[config.mk]
export PLATFORM = asap7
export DESIGN_NAME = secventiator_urmarire_flat
export DESIGN_NICKNAME = d
export VERILOG_FILES = /design/src/rtl/secventiator_urmarire_if.sv /design/src/rtl/secventiator_urmarire.sv /design/src/flat_wrapper.sv
export SDC_FILE = /design/constraint.sdc
export NUM_CORES = 1
export LEC_CHECK = 0
export BUFFER_PORTS_ARGS = -buffer_cell BUFx4_ASAP7_75t_R
export CORE_MARGIN = 1.2
export CORE_UTILIZATION = 60
export CORNER = BC
export DETAILED_ROUTE_END_ITERATION = 10
export HOLD_SLACK_MARGIN = 5.0
export PLACE_DENSITY = 0.81
export SYNTH_ARGS = -nofsm -noshare
export SYNTH_HDL_FRONTEND = slang
export SYNTH_SLANG_ARGS = --single-unit
[constraint.sdc]
# times in ps, capacitances in fF
create_clock -name clk -period 280 [get_ports clk]
set_input_delay 0 -clock clk [delete_from_list [all_inputs] [get_ports clk]]
set_output_delay 0 -clock clk [all_outputs]
set_load 3 [all_outputs]
[src/rtl/secventiator_urmarire_if.sv]
// Sensor/motor bundle for the line-follower controller.
// Master side (stimulus) drives enable and senzor and reads the motor commands, state and lost flag.
// Slave side is the controller, which registers every output and samples senzor through a synchronizer.
interface secventiator_urmarire_if;
  logic       enable;    // run switch, 0 forces IDLE
  logic [2:0] senzor;    // {left, center, right}, 1 = line seen
  logic [1:0] motor_st;  // left motor: 00 stop, 01 forward, 10 reverse
  logic [1:0] motor_dr;  // right motor, same encoding
  logic [2:0] stare;     // IDLE=0 FOLLOW=1 HOLD=2 SEARCH=3 LOST=4
  logic       pierdut;   // high only in LOST

  modport master (
    output enable, senzor,
    input  motor_st, motor_dr, stare, pierdut
  );

  modport slave (
    input  enable, senzor,
    output motor_st, motor_dr, stare, pierdut
  );
endinterface

[src/rtl/secventiator_urmarire.sv]
// Line-follower motion controller: steers from 3 IR sensors and runs a timed hold/search/lost recovery when the line vanishes.
// Latency: senzor change reaches the motors on the 3rd rising edge (2 sync flops + registered outputs).
// Backpressure: none; the H-bridge outputs are level commands updated every cycle.
// Ports: clk, rst_n (async active-low), bus (slave modport: enable, senzor in; motor_st, motor_dr, stare, pierdut out).
module secventiator_urmarire #(
  parameter int TICK_DIV     = 5_000_000,
  parameter int HOLD_TICKS   = 10,
  parameter int SEARCH_TICKS = 30
) (
  input  logic                    clk,
  input  logic                    rst_n,
  secventiator_urmarire_if.slave  bus
);

  localparam logic [2:0] S_IDLE   = 3'd0;
  localparam logic [2:0] S_FOLLOW = 3'd1;
  localparam logic [2:0] S_HOLD   = 3'd2;
  localparam logic [2:0] S_SEARCH = 3'd3;
  localparam logic [2:0] S_LOST   = 3'd4;

  localparam logic [1:0] M_STOP = 2'b00;
  localparam logic [1:0] M_FWD  = 2'b01;
  localparam logic [1:0] M_REV  = 2'b10;

  localparam int PW   = $clog2(TICK_DIV);
  localparam int TMAX = (HOLD_TICKS > SEARCH_TICKS) ? HOLD_TICKS : SEARCH_TICKS;
  localparam int TW   = $clog2(TMAX + 1);

  // last_dir encoding: 0 = line was last seen on the left, 1 = on the right
  localparam logic DIR_LEFT  = 1'b0;
  localparam logic DIR_RIGHT = 1'b1;

  logic [2:0]    r_sync1, r_sync2;
  logic [2:0]    r_stare;
  logic [1:0]    r_motor_st, r_motor_dr;
  logic          r_pierdut;
  logic          r_last_dir;
  logic [PW-1:0] r_presc;
  logic [TW-1:0] r_ticks;

  logic [2:0]    w_stare;
  logic [1:0]    w_motor_st, w_motor_dr;
  logic          w_last_dir;
  logic          w_apply;
  logic [1:0]    w_steer_st, w_steer_dr;
  logic          w_steer_upd, w_steer_dir;
  logic          w_sens, w_tick, w_hold_done, w_search_done, w_run;
  logic [1:0]    w_pivot_st, w_pivot_dr;

  // Steering table from the synchronized sensors; only the side patterns update last_dir.
  always_comb begin
    w_steer_st  = M_STOP;
    w_steer_dr  = M_STOP;
    w_steer_upd = 1'b0;
    w_steer_dir = DIR_LEFT;
    case (r_sync2)
      3'b010, 3'b111, 3'b101: begin
        w_steer_st = M_FWD;
        w_steer_dr = M_FWD;
      end
      3'b100, 3'b110: begin
        w_steer_st  = M_STOP;
        w_steer_dr  = M_FWD;
        w_steer_upd = 1'b1;
        w_steer_dir = DIR_LEFT;
      end
      3'b001, 3'b011: begin
        w_steer_st  = M_FWD;
        w_steer_dr  = M_STOP;
        w_steer_upd = 1'b1;
        w_steer_dir = DIR_RIGHT;
      end
      default: ;
    endcase
  end

  assign w_sens        = |r_sync2;
  assign w_tick        = (r_presc == PW'(TICK_DIV - 1));
  assign w_hold_done   = w_tick && (r_ticks == TW'(HOLD_TICKS - 1));
  assign w_search_done = w_tick && (r_ticks == TW'(SEARCH_TICKS - 1));
  assign w_pivot_st    = (r_last_dir == DIR_LEFT) ? M_REV : M_FWD;
  assign w_pivot_dr    = (r_last_dir == DIR_LEFT) ? M_FWD : M_REV;

  // Priority: enable low, then sensor recovery, then timeout.
  always_comb begin
    w_stare    = r_stare;
    w_motor_st = r_motor_st;
    w_motor_dr = r_motor_dr;
    w_last_dir = r_last_dir;
    w_apply    = 1'b0;
    if (!bus.enable) begin
      w_stare    = S_IDLE;
      w_motor_st = M_STOP;
      w_motor_dr = M_STOP;
    end else begin
      case (r_stare)
        S_IDLE: begin
          w_stare    = S_FOLLOW;
          w_motor_st = M_STOP;
          w_motor_dr = M_STOP;
        end
        S_FOLLOW: begin
          if (w_sens) w_apply = 1'b1;
          else        w_stare = S_HOLD;   // motors keep the last heading
        end
        S_HOLD: begin
          if (w_sens) begin
            w_stare = S_FOLLOW;
            w_apply = 1'b1;
          end else if (w_hold_done) begin
            w_stare    = S_SEARCH;
            w_motor_st = w_pivot_st;
            w_motor_dr = w_pivot_dr;
          end
        end
        S_SEARCH: begin
          if (w_sens) begin
            w_stare = S_FOLLOW;
            w_apply = 1'b1;
          end else if (w_search_done) begin
            w_stare    = S_LOST;
            w_motor_st = M_STOP;
            w_motor_dr = M_STOP;
          end else begin
            w_motor_st = w_pivot_st;
            w_motor_dr = w_pivot_dr;
          end
        end
        S_LOST: begin
          w_motor_st = M_STOP;
          w_motor_dr = M_STOP;
        end
        default: begin
          w_stare    = S_IDLE;
          w_motor_st = M_STOP;
          w_motor_dr = M_STOP;
        end
      endcase
      if (w_apply) begin
        w_motor_st = w_steer_st;
        w_motor_dr = w_steer_dr;
        if (w_steer_upd) w_last_dir = w_steer_dir;
      end
    end
  end

  // Timers run only while staying in HOLD/SEARCH; any state change clears them,
  // so each recovery phase starts counting from zero.
  assign w_run = ((r_stare == S_HOLD) || (r_stare == S_SEARCH)) && (w_stare == r_stare);

  always_ff @(posedge clk or negedge rst_n) begin
    if (!rst_n) begin
      r_sync1    <= '0;
      r_sync2    <= '0;
      r_stare    <= S_IDLE;
      r_motor_st <= M_STOP;
      r_motor_dr <= M_STOP;
      r_pierdut  <= 1'b0;
      r_last_dir <= DIR_LEFT;
      r_presc    <= '0;
      r_ticks    <= '0;
    end else begin
      r_sync1    <= bus.senzor;
      r_sync2    <= r_sync1;
      r_stare    <= w_stare;
      r_motor_st <= w_motor_st;
      r_motor_dr <= w_motor_dr;
      r_pierdut  <= (w_stare == S_LOST);
      r_last_dir <= w_last_dir;
      if (w_run) begin
        if (w_tick) begin
          r_presc <= '0;
          if (r_ticks != TW'(TMAX)) r_ticks <= r_ticks + TW'(1);
        end else begin
          r_presc <= r_presc + PW'(1);
        end
      end else begin
        r_presc <= '0;
        r_ticks <= '0;
      end
    end
  end

  assign bus.stare    = r_stare;
  assign bus.motor_st = r_motor_st;
  assign bus.motor_dr = r_motor_dr;
  assign bus.pierdut  = r_pierdut;

endmodule

[src/flat_wrapper.sv]
// flat-port wrapper written by rule: the top's interface ports become plain ports
module secventiator_urmarire_flat 
#(
  parameter int TICK_DIV     = 5_000_000,
  parameter int HOLD_TICKS   = 10,
  parameter int SEARCH_TICKS = 30
)
  (clk, rst_n, bus_enable, bus_senzor, bus_motor_st, bus_motor_dr, bus_stare, bus_pierdut);
  secventiator_urmarire_if bus_i ();
  input  logic clk;
  input  logic rst_n;
  input wire logic [$bits(bus_i.enable)-1:0] bus_enable;
  input wire logic [$bits(bus_i.senzor)-1:0] bus_senzor;
  output wire logic [$bits(bus_i.motor_st)-1:0] bus_motor_st;
  output wire logic [$bits(bus_i.motor_dr)-1:0] bus_motor_dr;
  output wire logic [$bits(bus_i.stare)-1:0] bus_stare;
  output wire logic [$bits(bus_i.pierdut)-1:0] bus_pierdut;
  assign bus_i.enable = bus_enable;
  assign bus_i.senzor = bus_senzor;
  assign bus_motor_st = bus_i.motor_st;
  assign bus_motor_dr = bus_i.motor_dr;
  assign bus_stare = bus_i.stare;
  assign bus_pierdut = bus_i.pierdut;
  secventiator_urmarire #(.TICK_DIV(TICK_DIV), .HOLD_TICKS(HOLD_TICKS), .SEARCH_TICKS(SEARCH_TICKS)) u_core (.clk(clk), .rst_n(rst_n), .bus(bus_i));
endmodule
==> results.md, run 1 <==
- Pwr Total: around 0.0003 W
- Synth top area share: 51.2%
- Number of remaining DRC errors: 0
- YS warnings: 1
- Max IR drop VDD: between 2000 and 2500 µV
- DRT iter0 DRCs: 26
- FFs w/ async S/R, synth: 100%
- CP required: ~320 ps
- Leading area contributor after synthesis: DFFASRHQNx1
- Max_slew headroom: approximately 52%
- Die Wd: 9.60 µm
- Global-route total usage across every layer: ~7.6%
- M4 Wirelength: 46 µm
- Layout Nets: around 290
- Worst Hold Endpoint: u_core.r_sync1[1]$_DFF_PN0_
- Tmin final: roughly 270 ps
- R2r startpoint: u_core.r_presc[2]$_DFF_PN0_
- Max Cap Viol: 0
- Sequential area share after synthesis: 51.2%
- M3 wire len: approximately 270 µm
- CTS max path bufs: 2
- Area of the multi-input gates: 13.4 µm²
- Largest family of logic cells by synthesized area: simple AND/OR/NAND/NOR gates
- Fill cells: 260
- TNS Setup: 0 ps
- Fmax: roughly 3700 MHz
- Dpl hpwl: between 300 and 400 µm
- Slew @ Worst Pin: ~150 ps
- Port Buffers: 13
- Reg area: 15.9 µm²
- ANT cells: 0
- Share of layout cells above drive strength 1: a little over a quarter
- RSZ-0062 raised after global routing: false
- Worst R2R Path Depth: 6
- DP Area: between 30 and 40 µm²
- Core ar.: ~50 µm²
- R2R Setup Slk: ~10 ps
- R2R Path End: u_core.r_ticks[2]$_DFFE_PN0P_
- H-tree depth: 2
- Crit path max fanout: 14
- Hold Path Origin: bus_senzor[1]
- Die H: between 9 and 10 µm
- Pin count of the biggest net entering global routing: 43
- Power Dens Cells: 7980 nW/µm²
- Initial Utilization: just over 60%
- CTS tree: done
- # clock sinks: 42
- M2 Wirelength: approximately 190 µm
- Max Slew Vio Count: 0
- Most frequent cells in the layout: DFFASRHQNx1 (42), TIEHIx1 (42), AND3x1 (26)
- Worst Hold Depth: 5
- Worst-skew pair later-pin latency: just over 40 ps
- Wirelength, routed: roughly 520 µm
- Syn Inst Count: 209
- Status: completed
- Syn Std Cell Area: approximately 31 µm²
- CTS buffer count: 5
- Final ANT Viol Nets: 0
- Vias: approximately 2.2k
- Placement row count: 26
- I/O pin cnt: 14
- Gpl congestion: 0.540
- Die area: approximately 90 µm²
- FF+latch count, synth: 42
- # setup viols final: 0
- Complex-gate fraction of the synthesized area: 9.29%
- Wire length per cell: between 1.5 and 2 µm
- Overflow after GRT: 0
- Worst setup EP type: register
- Simple-Gate Fraction of Synth Area: around 30%
- Leak: 16.6 nW
- Period utilisation layout: 96.4%
- Syn_area_per_cell: between 0.1 and 0.15 µm²
- Critical Path AT: roughly 310 ps
- DR pass1 iterations: 3
- Clock-pin slew on the worst setup and hold paths: 29 ps
- Worst hold path class: in2reg
- Vias in the first global route: 1925
- Adder-Cell Fraction of Synth Area: less than 1%
- Synth top area cells: DFFASRHQNx1 (51%), AND3x1 (7.3%), NAND2x1 (4.5%), OR4x1 (3.6%), INVx1 (3.4%)
- Area Growth Syn to Fin: 20.7%
- Post-CTS setup buffers: 0
- Critical path class: reg2reg
- Via/cell ratio: 6.45
- Synth Flop Type: DFFASRHQNx1
- Root buf cell: BUFx2
- Final Hold Viols: 0
- Critical path launch point type: register
- Xor and xnor area share after synthesis: 3.61%
- Skew final: around 4.2 ps
- Post-synth cell types: 27
- Fin area: between 30 and 40 µm²
- First-pass GRT wire length: 872 µm
==> critical path, cell delays in order, from the launching register on <==
cell	delay, ps
DFFASRHQNx1	52
OR5x1	45
OR4x1	38
OR5x1	41
OAI21x1	16
AOI21x1	28
OA211x2	43
==> flip-flops by register name, summed over array words and instances (netlist names), 2 cells and up <==
signal	count
u_core.r_sync2	3
u_core.bus.stare	2
u_core.bus.motor_st	2
u_core.r_sync1	3
u_core.bus.motor_dr	2
u_core.r_presc	23
u_core.r_ticks	5
==> worst max path at each step <==
stage	startpoint	end	depth (start not counted)
finish	u_core.r_presc[2]$_DFF_PN0_	u_core.r_ticks[2]$_DFFE_PN0P_	6
global route	u_core.r_presc[2]$_DFF_PN0_	u_core.r_ticks[2]$_DFFE_PN0P_	6
CTS	u_core.r_presc[2]$_DFF_PN0_	u_core.r_ticks[2]$_DFFE_PN0P_	6
detailed placement	u_core.r_presc[2]$_DFF_PN0_	u_core.r_presc[1]$_DFF_PN0_	7
global placement	u_core.r_presc[2]$_DFF_PN0_	u_core.r_presc[5]$_DFF_PN0_	7
floorplan	u_core.r_presc[0]$_DFF_PN0_	u_core.r_presc[22]$_DFF_PN0_	7
==> cell usage after synthesis (4+ instances only) <==
master,number
OR4x1,11
AND2x2,11
OR2x2,8
OR5x1,7
OAI21x1,5
BUFx2,4
INVx1,24
DFFASRHQNx1,42
AO32x1,4
NAND2x1,16
AO21x1,8
XOR2x2,4
OR3x1,12
AND3x1,26
==> where the power goes <==
part,internal [W],total [W],switching [W]
combinational,0.0000171,0.0000395,0.0000224
clock,0.0000444,0.000120,0.0000752
sequential,0.000136,0.000140,0.00000378
total,0.000198,0.000299,0.000101
==> repair_timing <==
item | in CTS | in global routing
hold buffers | 18 | 1
endpoints found under the setup margin | 0 | 0
resized for setup | 0 | 0
hold endpoints to repair | 51 | 3
==> routing by layer <==
| layer | vias to the layer above | share of wire, % | global-route usage, % |
|---|---|---|---|
| M7 | - | 0 | 0 |
| M6 | 0 | 0 | 0 |
| M5 | 0 | 3.6 | 2.83 |
| M4 | 22 | 8.8 | 2.00 |
| M3 | 123 | 51 | 15.2 |
| M2 | 1208 | 36 | 16.9 |
| M1 | 834 | - | - |
==> per-stage QoR <==
step | hold WS, ps | utilization (%) | worst slack, ps | cells
6_report | 9.27 | 75.0 | 10.1 | 339
3_5_place_dp | 6.33 | 70.8 | 12.9 | 312
4_1_cts | 7.57 | 74.8 | 10.5 | 338
2_1_floorplan | -16.9 | - | 24.8 | 250
5_1_grt | 7.30 | 75.0 | 2.84 | 339
3_3_place_gp | 6.27 | 70.8 | 16.8 | 312
==> layout make-up <==
cell class / instances / share of cell area, %
Clock inverter: 2 / 0.389
Multi-Input combinational cell: 134 / 35.6
Tap cell: 52 / 4.04
Clock buffer: 6 / 1.44
Timing Repair Buffer: 37 / 8.39
Inverter: 24 / 2.80
Sequential cell: 42 / 42.4
Tie cell: 42 / 4.90
==> cell families (layout without fill, tap and decap cells) <==
| family | after synthesis | count (layout) |
|---|---|---|
| other cells | 1 | 42 |
| fa+ha+maj | 1 | 1 |
| flops | 42 | 42 |
| xor+xnor | 7 | 7 |
| buf+inv | 32 | 69 |
| compound gates | 27 | 27 |
| simple gates | 99 | 99 |
No activity file was read; power rests on OpenSTA's default activity.
==> run 2, diff against run 1 <==
==> constraint.sdc (replaced) <==
# times in ps, capacitances in fF
create_clock -name clk -period 280 [get_ports clk]
set_input_delay 14 -clock clk [delete_from_list [all_inputs] [get_ports clk]]
set_output_delay 14 -clock clk [all_outputs]
set_load 3 [all_outputs]
==> results.md, run 2 (synthesized netlist as in run 1, its figures left out) <==
- Area Growth Syn to Fin: 19.3%
- Via/cell ratio: 6.32 (-2.0%)
- Global-route total usage across every layer: 7.35% (-0.20 points)
- Max Cap Viol: 0 (unchanged)
- Dpl ws: 12.9 ps (unchanged)
- Final ANT Viol Nets: 0 (unchanged)
- Vias in the first global route: 1883 (-2.2%)
- Status: completed
- DP Area: 35.4 µm² (unchanged)
- Port Buffers: 13 (unchanged)
- CTS max path bufs: 2 (unchanged)
- Overflow after GRT: 0 (unchanged)
- # clock sinks: 42 (unchanged)
- Layout Nets: 286 (-2.1%)
- Period utilisation layout: 96.7% (+0.29 points)
- Die Wd: 9.60 µm (unchanged)
- Fin area: 37.1 µm² (-1.2%)
- Root buf cell: BUFx2
- Worst hold path class: in2reg
- RSZ-0062 raised after global routing: false
- # resized after CTS: 0 (unchanged)
- Gpl congestion: 0.540 (unchanged)
- Pin count of the biggest net entering global routing: 43 (unchanged)
- Die area: 92.1 µm² (unchanged)
- Max Slew Vio Count: 0 (unchanged)
- Die H: 9.60 µm (unchanged)
- Dpl hpwl: 363 µm (unchanged)
- Worst-path cell chain: OR5x1 > OR4x1 > OR5x1 > OAI21x1 > AOI21x1 > OA211x2
- Wirelength, routed: 505 µm (-3.6%)
- Clock-pin slew on the worst setup and hold paths: 29 ps (about the same)
- CTS buffer count: 5 (unchanged)
- Max IR drop VDD: 2420 µV (-0.40%)
- Placement row count: 26 (unchanged)
- CP delay by family, top: simple AND/OR/NAND/NOR gates
- Wire length per cell: 1.52 µm (-1.9%)
- Initial Utilization: 62.1% (unchanged)
- Skew final: 4.11 ps (-0.0926 ps)
- Crit path max fanout: 14 (unchanged)
- H-tree depth: 2 (unchanged)
- ANT cells: 0 (unchanged)
- Max incr delay on CP: 52 ps (about the same)
- Hold Buf Count CTS: 13 (-5)
- Core ar.: 50.0 µm² (unchanged)
- TNS Setup: 0 ps (unchanged)
- CTS tree: done
- Most frequent cells in the layout: DFFASRHQNx1 (42), TIEHIx1 (42), AND3x1 (26)
- DRT iter0 DRCs: 31 (+19%)
- Final Hold Viols: 0 (unchanged)
- Number of remaining DRC errors: 0 (unchanged)
- Slew @ Worst Pin: 143 ps (-10.7 ps)
- Power Dens Cells: 8000 nW/µm² (+0.31%)
- Critical path launch point type: register
- Crit path buffers/inverters: 0 (unchanged)
- Crit-path slowest cell: DFFASRHQNx1
- Post-CTS setup buffers: 0 (unchanged)
- Largest registers: u_core.r_presc (23), u_core.r_ticks (5)
- DR pass1 iterations: 3 (unchanged)
- Share of layout cells above drive strength 1: 25.6% (-1.6 points)
- Worst-skew pair later-pin latency: 40 ps (about the same)
- R2R Setup Slk: 9 ps (about the same)
- Tmin final: 271 ps (+0.808 ps)
- PnR worst setup slack: 9.29 ps (-0.808 ps)
- CP most frequent cell: OR5x1
- Worst setup EP type: register
- CP required: 317 ps (about the same)
- # setup viols final: 0 (unchanged)
- Pwr Total: 0.000297 W (-0.86%)
- Fmax: 3690 MHz (-0.30%)
- Vias: 2106 (-3.7%)
- I/O pin cnt: 14 (unchanged)
- Critical path class: reg2reg
- Leak: 16.4 nW (-1.7%)
- Max_slew headroom: 55.4% (+3.4 points)
- Max reg flops: 23 (unchanged)
- First-pass GRT wire length: 851 µm (-2.4%)
- Reg with most FFs: u_core.r_presc
- Critical Path AT: 307 ps (about the same)
run 2: cell types whose count changed in the layout (fill, tap and decap cells not counted):
cell / change
BUFx2: -6
run 2: final cells by class:
type / instances / area [µm²]
Sequential cell: 42 / 15.9
Multi-Input combinational cell: 134 / 13.4
Fill cell: 267 / 13.0
Timing Repair Buffer: 31 / 2.71
Tie cell: 42 / 1.84
Tap cell: 52 / 1.52
Inverter: 24 / 1.05
Clock buffer: 6 / 0.539
Clock inverter: 2 / 0.146
run 2: per-stage QoR:
| step | hold WS [ps] | util (%) | cells |
|---|---|---|---|
| floorplan | -2.90 | - | 250 |
| global placement | 20.3 | 70.8 | 312 |
| detailed placement | 20.3 | 70.8 | 312 |
| CTS | 9.77 | 74.1 | 333 |
| global route | 8.91 | 74.1 | 333 |
| finish | 11.4 | 74.1 | 333 |
run 2: worst register-to-register path, stage by stage, from the launching register on:
cell	delay [ps]
DFFASRHQNx1	52
OR5x1	45
OR4x1	39
OR5x1	42
OAI21x1	16
AOI21x1	28
OA211x2	46
run 2: layer usage:
layer  GRT usage [%]  wire (µm)  vias to the layer above
M4              2.00         53                       19
M1                 -          -                      822
M6                 0          0                        0
M3              15.0        267                      124
M5              2.31         12                        0
M2              16.6        171                     1141
M7                 0          0                        -
run 2: worst paths after layout:
kind,from,to,cells after the start
max in group asynchronous,rst_n,u_core.bus.motor_st[1]$_DFFE_PN0P_,3
worst min register to register,u_core.r_sync1[0]$_DFF_PN0_,u_core.r_sync2[0]$_DFF_PN0_,1
worst max register to register,u_core.r_presc[2]$_DFF_PN0_,u_core.r_ticks[2]$_DFFE_PN0P_,6
worst min-delay path,bus_senzor[1],u_core.r_sync1[1]$_DFF_PN0_,4
min in group asynchronous,rst_n,u_core.bus.pierdut$_DFF_PN0_,3
worst max-delay path,u_core.r_presc[2]$_DFF_PN0_,u_core.r_ticks[2]$_DFFE_PN0P_,6
run 2: power by group:
part / internal [W] / switching, W
logic: 0.0000157 / 0.0000218
clock network: 0.0000444 / 0.0000745
registers: 0.000136 / 0.00000378
==> run 3, diff against run 2 <==
CORE_UTILIZATION = 65   (was 60)
GPL_TIMING_DRIVEN = 0   (was default)
PLACE_DENSITY = 0.86   (was 0.81)
clock period = 340 ps   (was 280 ps; I/O delays follow)
==> results.md, run 3 (synthesized netlist as in run 1, its figures left out) <==
- Status: completed
- Core ar.: 46.3 µm² (-7.5%)
- Vias: 2213 (+5.1%)
- ANT cells: 0 (unchanged)
- CP required: 367 ps (+50 ps)
- I/O pin cnt: 14 (unchanged)
- Period utilisation layout: 81.2% (-15 points)
- Worst R2R Path Depth: 7 (+1)
- Worst-path cell chain: OR5x1 > BUFx3 > OR5x1 > OR3x1 > OR3x1 > XOR2x2 > AND3x1
- Worst hold path class: in2reg
- Root buf cell: BUFx2
- Port Buffers: 13 (unchanged)
- DR pass1 iterations: 4 (+1)
- Die Wd: 9.31 µm (-2.9%)
- Critical path class: reg2reg
- Slew @ Worst Pin: 140 ps (-2.77 ps)
- Worst-skew pair later-pin latency: 40 ps (about the same)
- RSZ-0062 raised after global routing: false
- CTS tree: done
- Crit path buffers/inverters: 1 (+1)
- DRT iter0 DRCs: 59 (+90%)
- Critical path launch point type: register
- Via/cell ratio: 6.63 (+4.8%)
- Fill cells: 218 (-18%)
- Die H: 9.31 µm (-2.9%)
- Max Slew Vio Count: 0 (unchanged)
- Power Dens Cells: 7170 nW/µm² (-10%)
- CP delay by family, top: simple AND/OR/NAND/NOR gates
- TNS Setup: 0 ps (unchanged)
- # clock sinks: 42 (unchanged)
- Crit-path slowest cell: DFFASRHQNx1
- Number of remaining DRC errors: 0 (unchanged)
- Wire length per cell: 1.61 µm (+6.0%)
- Share of layout cells above drive strength 1: 26.4% (+0.79 points)
- Final ANT Viol Nets: 0 (unchanged)
- Area Growth Syn to Fin: 20.7%
- Max incr delay on CP: 58 ps (+6 ps)
- # setup viols final: 0 (unchanged)
- Global-route total usage across every layer: 8.01% (+0.66 points)
- Dpl hpwl: 377 µm (+3.9%)
- Skew final: 3.39 ps (-0.722 ps)
- Tmin final: 276 ps (+5.44 ps)
- Die area: 86.7 µm² (-5.8%)
- CTS max path bufs: 2 (unchanged)
- Placement row count: 25 (-3.8%)
- Final Hold Viols: 0 (unchanged)
- Max Cap Viol: 0 (unchanged)
- Clock-pin slew on the worst setup and hold paths: 28 ps (about the same)
- First-pass GRT wire length: 919 µm (+8.0%)
- Gpl congestion: 0.543 (+0.46%)
- Pwr Total: 0.000269 W (-9.4%)
- Critical Path AT: 303 ps (-4 ps)
- Fmax: 3620 MHz (-2.0%)
- Overflow after GRT: 0 (unchanged)
- Vias in the first global route: 2084 (+11%)
- Reg with most FFs: u_core.r_presc
- Wirelength, routed: 537 µm (+6.3%)
- Max IR drop VDD: 1750 µV (-28%)
- Most frequent cells in the layout: DFFASRHQNx1 (42), TIEHIx1 (42), AND3x1 (26)
- Initial Utilization: 67.1% (+5.0 points)
- Worst Hold Depth: 4 (unchanged)
- Crit. path cell count: 7 (+1)
- Largest registers: u_core.r_presc (23), u_core.r_ticks (5)
- Layout Nets: 289 (+1.0%)
- Crit path max fanout: 8 (-6)
- Worst setup EP type: register
- Pin count of the biggest net entering global routing: 43 (unchanged)
- CTS buffer count: 5 (unchanged)
- Max reg flops: 23 (unchanged)
- Leak: 16.9 nW (+3.3%)
- H-tree depth: 2 (unchanged)
- Max_slew headroom: 56.3% (+0.87 points)
## run 3: repair_timing
action / 4_1_cts / 5_1_grt
hold buffers: 13 / 0
setup buffers: 0 / 0
endpoints found under the hold margin: 47 / 0
gates resized for setup: 0 / 0
## run 3: path summary, 6_finish.rpt
kind	slack, ps	end	from
setup / recovery	64	u_core.r_presc[22]$_DFF_PN0_	u_core.r_presc[0]$_DFF_PN0_
hold / removal	15	u_core.r_sync1[1]$_DFF_PN0_	bus_senzor[1]
setup reg to reg	64	u_core.r_presc[22]$_DFF_PN0_	u_core.r_presc[0]$_DFF_PN0_
hold reg to reg	29	u_core.r_sync2[1]$_DFF_PN0_	u_core.r_sync1[1]$_DFF_PN0_
max in group asynchronous	282	u_core.r_presc[11]$_DFF_PN0_	rst_n
min in group asynchronous	23	u_core.bus.stare[1]$_DFF_PN0_	rst_n
## run 3: routing by layer
layer / wire length, µm / up-vias / global-route usage, %
M4: 46 / 21 / 1.68
M2: 186 / 1234 / 17.5
M5: 18 / 0 / 2.67
M3: 286 / 130 / 17.2
M1: - / 828 / -
M7: 0 / - / 0
M6: 0 / 0 / 0
## run 3: cell type report
cell class | instances | area, µm² | share of cell area (%)
Tie cell | 42 | 1.84 | 4.90
Multi-Input combinational cell | 134 | 13.4 | 35.6
Buffer | 8 | 0.700 | 1.87
Tap cell | 50 | 1.46 | 3.89
Timing Repair Buffer | 26 | 2.27 | 6.07
Inverter | 24 | 1.05 | 2.80
Sequential cell | 42 | 15.9 | 42.5
Clock buffer | 7 | 0.831 | 2.22
Clock inverter | 1 | 0.0729 | 0.194
## run 3: worst min-delay path: cells and delay by family
| family | cells | cell delay [ps] |
|---|---|---|
| buf+inv | 4 | 52 |
## run 3: power breakdown
part / switching [W] / leakage (nW) / internal (W) / total, W
Combinational: 0.0000194 / 11.8 / 0.0000132 / 0.0000327
Clock: 0.0000605 / 0.723 / 0.0000614 / 0.000122
Sequential: 0.00000196 / 4.33 / 0.000112 / 0.000114
Total: 0.0000819 / 16.9 / 0.000187 / 0.000269
## run 3: stage by stage
step                      setup WS (ps)  std cells  util (%)  cell area [µm²]  hold WS [ps]
final                              63.8        334      81.0             37.5          15.4
after global routing               57.9        334      81.0             37.5          13.9
after CTS                          66.2        334      81.0             37.5          14.0
after detailed placement           71.4        313      77.0             35.6          23.3
after global placement             73.3        313      77.0             35.6          23.2
after floorplan                    84.8        250         -             32.9        0.0965
